File: src/rtl/star_pkg.sv
// Shared widths, LFSR taps, relocation FSM state type and coordinate helpers
// for the star relocation logic.
package star_pkg;

  localparam int COORD_W = 11;
  localparam int LFSR_W  = 16;
  localparam logic [LFSR_W-1:0] LFSR_TAPS = 16'hB400;

  typedef enum logic [1:0] {
    IDLE,
    GEN_X,
    GEN_Y,
    COMMIT
  } star_rnd_state_t;

  function automatic logic coord_in_range(
    input logic [COORD_W-1:0] cand,
    input logic [COORD_W-1:0] lo,
    input logic [COORD_W-1:0] hi
  );
    return (cand >= lo) && (cand <= hi);
  endfunction

  // Fallback when the draw budget is exhausted: pull the last candidate onto the window.
  function automatic logic [COORD_W-1:0] clamp_coord(
    input logic [COORD_W-1:0] cand,
    input logic [COORD_W-1:0] lo,
    input logic [COORD_W-1:0] hi
  );
    logic [COORD_W-1:0] res;
    res = cand;
    if (cand < lo) begin
      res = lo;
    end else if (cand > hi) begin
      res = hi;
    end
    return res;
  endfunction

endpackage

File: src/rtl/lfsr16.sv
// Free-running 16-bit Galois LFSR (right shift, taps from star_pkg), stepping
// every clock; a stuck all-zero state is recovered by reloading the seed.
module lfsr16
  import star_pkg::*;
(
  input  logic              clk,
  input  logic              resetN,
  input  logic [LFSR_W-1:0] seed,
  output logic [LFSR_W-1:0] out
);

  logic [LFSR_W-1:0] lfsr_reg;
  logic [LFSR_W-1:0] lfsr_next;
  logic [LFSR_W-1:0] shifted;

  // Each bit takes its upper neighbour, xored with the feedback bit where a tap sits.
  genvar gi;
  generate
    for (gi = 0; gi < LFSR_W; gi++) begin : g_tap
      if (gi == LFSR_W - 1) begin : g_msb
        assign shifted[gi] = LFSR_TAPS[gi] & lfsr_reg[0];
      end else begin : g_bit
        assign shifted[gi] = lfsr_reg[gi+1] ^ (LFSR_TAPS[gi] & lfsr_reg[0]);
      end
    end
  endgenerate

  always_comb begin
    lfsr_next = shifted;
    if (lfsr_reg == '0) begin
      lfsr_next = seed;
    end
  end

  always_ff @(posedge clk or negedge resetN) begin
    if (!resetN) begin
      lfsr_reg <= seed;
    end else begin
      lfsr_reg <= lfsr_next;
    end
  end

  assign out = lfsr_reg;

endmodule

File: src/rtl/star_random_position.sv
// Supplies randomX/randomY to the star mover: timed (and optionally hit-driven)
// relocation by rejection sampling with clamp fallback. Option: STAR_RELOC_ON_HIT_EN.
module star_random_position
  import star_pkg::*;
#(
  parameter int                INIT_X      = 392,
  parameter int                INIT_Y      = 228,
  parameter int                X_MIN       = 32,
  parameter int                X_MAX       = 543,
  parameter int                Y_MIN       = 32,
  parameter int                Y_MAX       = 415,
  parameter int                HOLD_FRAMES = 120,
  parameter int                MAX_TRIES   = 8,
  parameter logic [LFSR_W-1:0] LFSR_SEED   = 16'hACE1
) (
  input  logic               clk,
  input  logic               resetN,
  input  logic               startOfFrame,
  input  logic               enable,
  input  logic               starHit,
  output logic [COORD_W-1:0] randomX,
  output logic [COORD_W-1:0] randomY,
  output logic               newPosition
);

  localparam int FRAME_W = $clog2(HOLD_FRAMES + 1);
  localparam int TRIES_W = $clog2(MAX_TRIES + 1);

  localparam logic [COORD_W-1:0] X_INIT_C = COORD_W'(INIT_X);
  localparam logic [COORD_W-1:0] Y_INIT_C = COORD_W'(INIT_Y);
  localparam logic [COORD_W-1:0] X_LO     = COORD_W'(X_MIN);
  localparam logic [COORD_W-1:0] X_HI     = COORD_W'(X_MAX);
  localparam logic [COORD_W-1:0] Y_LO     = COORD_W'(Y_MIN);
  localparam logic [COORD_W-1:0] Y_HI     = COORD_W'(Y_MAX);
  localparam logic [FRAME_W-1:0] FRAME_LAST = FRAME_W'(HOLD_FRAMES - 1);
  localparam logic [TRIES_W-1:0] TRIES_LAST = TRIES_W'(MAX_TRIES - 1);

  star_rnd_state_t    state_reg, state_next;
  logic [FRAME_W-1:0] frame_cnt_reg, frame_cnt_next;
  logic [TRIES_W-1:0] tries_reg, tries_next;
  logic [COORD_W-1:0] lat_x_reg, lat_x_next;
  logic [COORD_W-1:0] lat_y_reg, lat_y_next;
  logic [COORD_W-1:0] pos_x_reg, pos_x_next;
  logic [COORD_W-1:0] pos_y_reg, pos_y_next;
  logic               new_pos_reg, new_pos_next;

  logic [LFSR_W-1:0]  lfsr;
  logic [COORD_W-1:0] cand_x;
  logic [COORD_W-1:0] cand_y;
  logic               timer_req;
  logic               hit_req;
  logic               req;

  lfsr16 u_lfsr (
    .clk    (clk),
    .resetN (resetN),
    .seed   (LFSR_SEED),
    .out    (lfsr)
  );

  // X and Y draw from overlapping LFSR slices; they are taken on different cycles.
  assign cand_x = {1'b0, lfsr[9:0]};
  assign cand_y = {2'b0, lfsr[15:7]};

  assign timer_req = startOfFrame & enable & (frame_cnt_reg == FRAME_LAST);

`ifdef STAR_RELOC_ON_HIT_EN
  assign hit_req = starHit & enable;
`else
  logic unused_star_hit;
  assign unused_star_hit = starHit;
  assign hit_req         = 1'b0;
`endif

  assign req = timer_req | hit_req;

  always_comb begin
    state_next     = state_reg;
    frame_cnt_next = frame_cnt_reg;
    tries_next     = tries_reg;
    lat_x_next     = lat_x_reg;
    lat_y_next     = lat_y_reg;
    pos_x_next     = pos_x_reg;
    pos_y_next     = pos_y_reg;
    new_pos_next   = 1'b0;

    unique case (state_reg)
      IDLE: begin
        if (startOfFrame && enable) begin
          frame_cnt_next = frame_cnt_reg + FRAME_W'(1);
        end
        if (req) begin
          tries_next = '0;
          state_next = GEN_X;
        end
      end

      GEN_X: begin
        if (coord_in_range(cand_x, X_LO, X_HI)) begin
          lat_x_next = cand_x;
          tries_next = '0;
          state_next = GEN_Y;
        end else if (tries_reg == TRIES_LAST) begin
          lat_x_next = clamp_coord(cand_x, X_LO, X_HI);
          tries_next = '0;
          state_next = GEN_Y;
        end else begin
          tries_next = tries_reg + TRIES_W'(1);
        end
      end

      GEN_Y: begin
        if (coord_in_range(cand_y, Y_LO, Y_HI)) begin
          lat_y_next = cand_y;
          tries_next = '0;
          state_next = COMMIT;
        end else if (tries_reg == TRIES_LAST) begin
          lat_y_next = clamp_coord(cand_y, Y_LO, Y_HI);
          tries_next = '0;
          state_next = COMMIT;
        end else begin
          tries_next = tries_reg + TRIES_W'(1);
        end
      end

      // Both coordinates and the strobe update on the same edge, so the mover never
      // samples a half-updated pair.
      COMMIT: begin
        pos_x_next     = lat_x_reg;
        pos_y_next     = lat_y_reg;
        new_pos_next   = 1'b1;
        frame_cnt_next = '0;
        state_next     = IDLE;
      end

      default: begin
        state_next = IDLE;
      end
    endcase
  end

  always_ff @(posedge clk or negedge resetN) begin
    if (!resetN) begin
      state_reg     <= IDLE;
      frame_cnt_reg <= '0;
      tries_reg     <= '0;
      lat_x_reg     <= X_INIT_C;
      lat_y_reg     <= Y_INIT_C;
      pos_x_reg     <= X_INIT_C;
      pos_y_reg     <= Y_INIT_C;
      new_pos_reg   <= 1'b0;
    end else begin
      state_reg     <= state_next;
      frame_cnt_reg <= frame_cnt_next;
      tries_reg     <= tries_next;
      lat_x_reg     <= lat_x_next;
      lat_y_reg     <= lat_y_next;
      pos_x_reg     <= pos_x_next;
      pos_y_reg     <= pos_y_next;
      new_pos_reg   <= new_pos_next;
    end
  end

  assign randomX     = pos_x_reg;
  assign randomY     = pos_y_reg;
  assign newPosition = new_pos_reg;

endmodule

File: config.mk
export PLATFORM = ihp-sg13g2
export DESIGN_NAME = star_random_position
export DESIGN_NICKNAME = d
export VERILOG_FILES = /design/src/rtl/star_pkg.sv /design/src/rtl/lfsr16.sv /design/src/rtl/star_random_position.sv
export SDC_FILE = /design/constraint.sdc
export NUM_CORES = 1
export LEC_CHECK = 0
export BUFFER_PORTS_ARGS = -buffer_cell sg13g2_buf_2
export CAP_MARGIN = 15
export CORE_UTILIZATION = 30
export DETAILED_ROUTE_END_ITERATION = 10
export SLEW_MARGIN = 40
export SYNTH_ARGS = -nofsm -noshare
export SYNTH_HDL_FRONTEND = slang
export SYNTH_SLANG_ARGS = --single-unit
File: constraint.sdc
create_clock -name clk -period 1.49 [get_ports clk]
set_input_delay 0.3725 -clock clk [delete_from_list [all_inputs] [get_ports clk]]
set_output_delay 0.3725 -clock clk [all_outputs]
set_load 0.03 [all_outputs]
Yosys cells after proc, flatten, opt, wreduce, memory -nomap -nowiden. Cells that the tools add are included.

Equal/unequal tests: 9. Bitwise gates (word level): 5. Mux-type cells: 23. Add/sub/neg operators: 2. Magnitude comparators: 8. Reductions and logical operators: 14.

Operator list (number): two-way mux 11 bit (4); two-way mux 10 bit (2); two-way mux 9 bit (2); logical NOT 16 bit (1); two-way mux 16 bit (1); two-way mux 4 bit (4); one-hot mux 7 bit (2 select lines) (1); one-hot mux 4 bit (3 select lines) (1); >= comparator 10 x 6 -> 1 bit (second input constant) (1); > comparator 10 bit (second input constant) (1); <= comparator 10 bit (second input constant) (1); less-than comparator 10 x 6 -> 1 bit (second input constant) (1); two-way mux 2 bit (5); >= comparator 9 x 6 -> 1 bit (second input constant) (1); > comparator 9 bit (second input constant) (1); <= comparator 9 bit (second input constant) (1); less-than comparator 9 x 6 -> 1 bit (second input constant) (1); one-hot mux 2 bit (4 select lines) (1); AND reduction 2 bit (4); adder 7 x 1 -> 7 bit (second input constant) (1); equality test 7 bit (second input constant) (1); two-way mux 7 bit (1); inequality test 3 bit (second input constant) (2); nonzero test 2 bit (3); other kinds (12) (19).

Flip-flop bits (word level): 74. Logic and storage cells: 70. Output and inout bits: 23.

Longest topological paths before layout. Gate-level depths: netlist of the first run.

Depth after elaboration: 5. Depth in mapped cells: 7. Gate-level depth less buffers: 5.

Worst setup path before layout of the first run. Ideal clock, no wire load.

Kind: register -> register. Start point: reg u_lfsr.lfsr_reg[12], in the netlist u_lfsr.out[12]. End point: reg state_reg[0]. Stages on the path, launching flop included: 6. Arrival: 0.957 ns. Setup slack: 0.415 ns. Buffers on the path: 0. Path through: dfrbpq_1 nand2b_2 mux2_1 a221oi_1 nor2_1 mux2_1.

Word-level cells in the longest chain between the ends: 4. Elaborated cells between the ends (all ways): 7.

RTL lines: start: declaration (RTL line lfsr16.sv:12) `logic [LFSR_W-1:0] lfsr_reg;`; start signal: assignment (RTL line lfsr16.sv:39) `lfsr_reg <= lfsr_next;`; >= comparator 9 x 6 -> 1 bit / <= comparator 9 bit (equally long branches) (RTL line star_pkg.sv:21) `return (cand >= lo) && (cand <= hi);`; logical AND 1 bit (*) (RTL line star_pkg.sv:21); two-way mux 2 bit / inequality test 3 bit (equally long branches); one-hot mux 2 bit (4 select lines) / AND reduction 3 bit (equally long branches); end signal: assignment (RTL line star_random_position.sv:153) `state_reg <= state_next;`; end: declaration (RTL line star_random_position.sv:38) `star_rnd_state_t state_reg, state_next;`.

Every way passes the cells marked *; elsewhere a longest branch is shown, timed or not. A chain may end at the register's enable or synchronous reset.

Worst setup path after layout of the first run.
Start point: reg u_lfsr.lfsr_reg[8], in the netlist u_lfsr.out[8]. End point: reg lat_x_reg[2].

Word-level cells in the longest chain between the ends: 5. Elaborated cells between the ends (all ways): 11.

RTL lines: > comparator 10 bit (RTL line star_pkg.sv:34) `end else if (cand > hi) begin`; two-way mux 10 bit (RTL line star_pkg.sv:34); two-way mux 10 bit (RTL line star_pkg.sv:32) `if (cand < lo) begin`; two-way mux 11 bit (RTL line star_random_position.sv:103) `end else if (tries_reg == TRIES_LAST) begin`; two-way mux 11 bit (RTL line star_random_position.sv:99) `if (coord_in_range(cand_x, X_LO, X_HI)) begin`; end signal: assignment (RTL line star_random_position.sv:156) `lat_x_reg <= lat_x_next;`; end: declaration (RTL line star_random_position.sv:41) `logic [COORD_W-1:0] lat_x_reg, lat_x_next;`.

Parallel ways exist; a longest one is shown, timed or not. The select of a mux whose other input is x is not followed.

==> results by group, run 1 <==
Outcome
  – Outcome: complete, but fails checks
  – Failing checks: fanout limit

Timing
  – RSZ-0062 raised after global routing: no
  – Slew HR: 0.844
  – Setup TNS: 0 ps
  – Max-fanout violation count: 1
  – Worst Skew: 3.56 ps
  – Worst slew pin tran: 392 ps
  – Min cycle time layout: 1320 ps
  – Hold WS: 223 ps
  – Fmax: 0.758 GHz
  – Setup-failing EPs final: 0
  – Final Max Tran Viols: 0
  – Fin crit share: 0.885
  – Fin. Hold Viols: 0

Yosys
  – Most frequent cell after synthesis: dfrbpq_1
  – Largest cells by area after synthesis: dfrbpq_1 64%, mux2_1 9.7%, nor2_1 3.9%
  – Post-synth cell types: 25
  – Primary FF master, synth: dfrbpq_1
  – Post-synth top cells: 68 x dfrbpq_1, 28 x mux2_1, 28 x nor2_1
  – Gate Count Post-Synth: 257
  – Synth area leader: dfrbpq_1
  – #FFs+latches synth: 68
  – Syn avg cell area: 20.3 sq um
  – Sequential cell area fraction in the yosys report: 0.637
  – Post-synth top area share: 0.637
  – Synth warn: 1
  – Synth Cell Area: 5230 sq um

Route
  – Pre-antenna DRT Iters: 4
  – Drt drc: 0
  – Drt total wl: 7.44 mm
  – DR WL Metal3: 3.42 mm
  – Via density: 5.64
  – Wire length on Metal2: 3.91 mm
  – Metal4 WL: 98 um
  – Wire per inst: 23.0 um
  – Total number of vias: 1,823
  – Iter 0 DRT Violations: 86
  – DRT antenna net count: 0

Floorplanning
  – Starting density of the core: 0.309
  – Row cnt: 34
  – Core Footprint: 16,900 sq um
  – Die area: 27,900 sq um
  – Die W: 167 um
  – Die H: 167 um
  – Tap cells: 0
  – Boundary Pins: 28

GRT
  – Largest net degree at the start of global routing: 17
  – Grt ovf: 0
  – Initial antenna violation count: 0
  – GRT Util Overall: 0.0400
  – Vias in the first global route: 2,012
  – Wire length of the first global-routing pass: 12.3 mm

Power and ir drop
  – Leak: 713 nW
  – VDD IR max: 0.00360 V
  – Share of power burned in registers: 0.635
  – Sw Pwr: 0.591 mW
  – Combinational share of power: 0.023
  – Sw Share: 0.151
  – Design Power: 3.92 mW
  – Pint: 3.33 mW
  – Clk pwr share: 0.342
  – Power Density: 654 nW/um^2

Placed design
  – HPWL Detailed: 5.42 mm
  – PortBufs: 23
  – Placed cell area: 5540 sq um
  – Placer Congestion: 0.458

Cells and area
  – Area growth, synth to finish: 14.8%
  – Max reg flops: 16
  – Diode count: 0
  – Layout Nets: 318
  – Share of layout cells above drive strength 1: 0.149
  – Final instance area: 6000 sq um

Clock tree
  – Post-CTS Resized: 0
  – Clk sinks: 68
  – Postcts setup bufs: 0
  – Clk buf depth: 2
  – CTS tree: built
  – CTS clk-pin slew, worst paths: 30 ps
  – CTS buffer count: 17
  – H-tree depth: 4
  – Hold-fix buffers, CTS: 0
  – Clk Latency, worst-skew pair: 330 ps
  – CTS Root Cell: buf_4

Critical path
  – Crit path kind: reg2reg
  – CP Data Arrival Time: 1530 ps
  – Required time of the critical path: 1700 ps
  – Startpoint Class: register
  – CP Capture Type: register
  – CP Max Fanout: 8

Hold path
  – Hold crit path type: reg2reg

Flow run
  – MaxCap Viol Count: 0
-- critical path, stage by stage, from the launching register on --
cell and delay [ps]:
dfrbpq_1 210, nand2b_1 110, or2_1 160, xnor2_1 110, a21oi_1 210, buf_2 210, mux2_1 190
-- metal layers --
metal	up-vias	part of all wire	track usage
Metal1	1022	-	-
Metal2	781	0.53	0.0973
Metal3	20	0.46	0.0659
Metal4	0	0.013	0.000491
Metal5	-	0	0
-- cells by family (layout without fill, tap and decap cells) --
logic type | after synthesis | in the layout | synth area share
other | 1 | 3 | 0.00139
buffers and inverters | 30 | 94 | 0.0361
muxes | 28 | 28 | 0.0972
AOI/OAI and AO/OA | 37 | 37 | 0.0680
and+or+nand+nor | 82 | 82 | 0.129
xor gates and xnor gates | 11 | 11 | 0.0305
DFF | 68 | 68 | 0.637
-- placed cells by master, fill, tap and decap left out, drive strengths merged --
cell type	n
xor2	8
inv	30
nand3	4
nand4	3
a21oi	12
a21o	4
a221oi	1
xnor2	3
nand2	21
nor4	2
nor3	3
mux2	28
nand2b	5
nor2	28
nor2b	6
and3	2
tielo	3
or2	3
dfrbpq	68
and2	5
o21ai	20
buf	64
-- worst paths after layout --
path	from	to	slack, ps	cells past startpoint
max in group asynchronous	resetN	lat_x_reg[8]	810	3
min	u_lfsr.out[2]	u_lfsr.out[1]	220	0
min in group asynchronous	resetN	lat_x_reg[5]	380	2
min reg2reg	u_lfsr.out[2]	u_lfsr.out[1]	220	0
max	u_lfsr.out[8]	lat_x_reg[2]	170	6
max reg2reg	u_lfsr.out[8]	lat_x_reg[2]	170	6
-- metrics by stage --
step | utilization | cells | setup slack [ps]
after floorplan | - | 259 | 415
after global placement | 0.328 | 294 | 229
after detailed placement | 0.328 | 294 | 220
after CTS | 0.355 | 323 | 188
after global routing | 0.355 | 323 | 73.4
final | 0.355 | 323 | 171
-- final cells by class --
type | instances | area (sq um)
inverters | 18 | 98.0
multi-input cells | 158 | 1700
flip-flops and latches | 68 | 3330
clock buffers | 17 | 392
fillers | 1065 | 10900
repair buffers | 47 | 394
tie cells | 3 | 21.8
clock inverters | 12 | 65.3
-- power groups by stage --
stage	clock, mW	sequential, mW	combinational, mW
2_1_floorplan	0	2.51	0.0533
3_3_place_gp	0	2.51	0.0886
3_5_place_dp	0	2.51	0.0911
4_1_cts	1.37	2.49	0.0922
5_1_grt	1.44	2.50	0.107
6_report	1.34	2.49	0.0911
(Power assumes the default switching activity.)
==> run 2: changes to the inputs <==
--- a/config.mk
+++ b/config.mk
@@ -9,6 +9,7 @@
 export CAP_MARGIN = 15
 export CORE_UTILIZATION = 30
 export DETAILED_ROUTE_END_ITERATION = 10
+export RECOVER_POWER = 25
 export SLEW_MARGIN = 40
 export SYNTH_ARGS = -nofsm -noshare
 export SYNTH_HDL_FRONTEND = slang
==> constraint.sdc (replaced) <==
create_clock -name clk -period 1.6 [get_ports clk]
set_input_delay 0.4 -clock clk [delete_from_list [all_inputs] [get_ports clk]]
set_output_delay 0.4 -clock clk [all_outputs]
set_load 0.03 [all_outputs]
==> run 2 against run 1 <==
The run still ends with fanout limit unresolved. Global-route usage barely moved. Via count did not move. Sequential share of layout area rose by 0.15 points. Critical path depth did not move. Non-clock buffer count fell by 1. Wire length rose by 2.4%. Critical path type unchanged. Largest power group unchanged.
==> results by group, run 2 (synthesis gave the netlist of run 1 again) <==
Floorplanning
  – Starting density of the core: 0.309
  – Die H: 167 um
  – Row cnt: 34
  – Tap cells: 0
  – Core Footprint: 16,900 sq um
  – Die W: 167 um
  – Die area: 27,900 sq um
  – Boundary Pins: 28

Timing
  – RSZ-0062 raised after global routing: no
  – Fmax: 0.780 GHz
  – Slew HR: 0.834
  – Worst Skew: 7.78 ps
  – Worst slew pin tran: 415 ps
  – Final Max Tran Viols: 0
  – Setup TNS: 0 ps
  – Fin. Hold Viols: 0
  – Fin crit share: 0.801
  – Min cycle time layout: 1280 ps
  – Setup-failing EPs final: 0
  – Max-fanout violation count: 1

Critical path
  – Critical Path Start: u_lfsr.out[7]
  – CP peak stage delay: 220 ps
  – Required time of the critical path: 1810 ps
  – R2R Path Start: u_lfsr.out[7]
  – CP Capture Point: lat_x_reg[0]
  – Buf/Inv on CP: 1
  – Crit path max-delay family: simple AND/OR/NAND/NOR gates
  – Crit path kind: reg2reg
  – Slowest cell on the critical path: dfrbpq_1
  – CP cell instances: nand2_1 -> or2_1 -> xnor2_1 -> a21oi_1 -> buf_2 -> mux2_1
  – FF-to-FF End: lat_x_reg[0]
  – CP Max Fanout: 8
  – WP depth: 6
  – CP Capture Type: register
  – FF-to-FF path depth: 6
  – Flop2flop setup slack: 320 ps
  – Startpoint Class: register
  – CP Data Arrival Time: 1500 ps

Clock tree
  – CTS buffer count: 17
  – CTS Root Cell: buf_4
  – H-tree depth: 4
  – Clk buf depth: 2
  – Postcts setup bufs: 0
  – CTS clk-pin slew, worst paths: 30 ps
  – CTS tree: built
  – Post-CTS Resized: 0
  – Clk Latency, worst-skew pair: 330 ps
  – Hold-fix buffers, CTS: 0
  – Clk sinks: 68

GRT
  – Grt ovf: 0
  – Initial antenna violation count: 0
  – Largest net degree at the start of global routing: 17
  – GRT Util Overall: 0.0400
  – Vias in the first global route: 2,000
  – Wire length of the first global-routing pass: 12.4 mm

Placed design
  – PortBufs: 23
  – Cells after DPL: 293
  – Placer Congestion: 0.460
  – HPWL Detailed: 5.44 mm

Route
  – Drt total wl: 7.62 mm
  – Total number of vias: 1,823
  – Iter 0 DRT Violations: 61
  – Pre-antenna DRT Iters: 4
  – Via density: 5.66
  – Drt drc: 0
  – DRT antenna net count: 0
  – Wire per inst: 23.6 um

Power and ir drop
  – Power Density: 611 nW/um^2
  – Leak: 712 nW
  – VDD IR max: 0.00248 V

Hold path
  – Hold crit path type: reg2reg
  – HP Start: u_lfsr.out[2]

Cells and area
  – Commonest non-fill, non-tap cell in the layout: dfrbpq_1
  – Area growth, synth to finish: 14.5%
  – Fillers: 1,072
  – Commonest non-fill, non-tap cells in the layout: 68 x dfrbpq_1, 30 x inv_1, 28 x nor2_1, 28 x mux2_1, 24 x buf_2
  – Layout Cells excl Fill: 322
  – Share of layout cells above drive strength 1: 0.134
  – Diode count: 0
  – Layout Nets: 317
  – Max reg flops: 16

Outcome
  – Outcome: complete, but fails checks
  – Failing checks: fanout limit

Flow run
  – MaxCap Viol Count: 0
run 2: cell count changes in the layout (fill, tap and decap cells not counted):
cell / previous run / this run
buf_1: 18 / 22
buf_2: 29 / 24
run 2: cell type report:
cell class / instances / area (sq um) / area share
Timing Repair Buffer: 46 / 377 / 0.0630
Clock inverter: 12 / 65.3 / 0.0109
Inverter: 18 / 98.0 / 0.0164
Sequential cell: 68 / 3330 / 0.557
Tie cell: 3 / 21.8 / 0.00364
Clock buffer: 17 / 392 / 0.0655
Multi-Input combinational cell: 158 / 1700 / 0.284
run 2: per-layer routing:
layer | track usage | wire (um) | vias to the layer above
Metal5 | 0 | 0 | -
Metal4 | 0 | 44 | 0
Metal3 | 0.0675 | 3580 | 4
Metal2 | 0.0954 | 3990 | 797
Metal1 | - | - | 1022
run 2: worst register-to-register path, stage by stage (launching register included):
cell and delay (ps):
dfrbpq_1 220, nand2_1 80, or2_1 170, xnor2_1 110
a21oi_1 190, buf_2 210, mux2_1 190
run 2: how the worst min path moves through the flow:
stage / to / cells past startpoint / slack, ps
floorplan: u_lfsr.out[1] / 0 / 200
global placement: u_lfsr.out[1] / 0 / 220
detailed placement: u_lfsr.out[1] / 0 / 220
CTS: u_lfsr.out[1] / 0 / 230
global route: u_lfsr.out[1] / 0 / 240
finish: u_lfsr.out[1] / 0 / 220
run 2: report_power, final:
group | total [mW] | switching (mW) | internal (mW)
Clock | 1.25 | 0.476 | 0.775
Combinational | 0.0822 | 0.0468 | 0.0354
Sequential | 2.32 | 0.0303 | 2.29
Total | 3.66 | 0.553 | 3.10
run 2: per-stage QoR:
| step | worst slack (ps) | util | hold WS, ps | power [mW] | instance area, sq um |
|---|---|---|---|---|---|
| after floorplan | 525 | - | 203 | 2.39 | 5240 |
| after global placement | 333 | 0.328 | 217 | 2.42 | 5540 |
| after detailed placement | 312 | 0.328 | 223 | 2.43 | 5540 |
| after CTS | 301 | 0.355 | 226 | 3.69 | 6000 |
| after global routing | 232 | 0.354 | 240 | 3.78 | 5990 |
| final | 318 | 0.354 | 223 | 3.66 | 5990 |
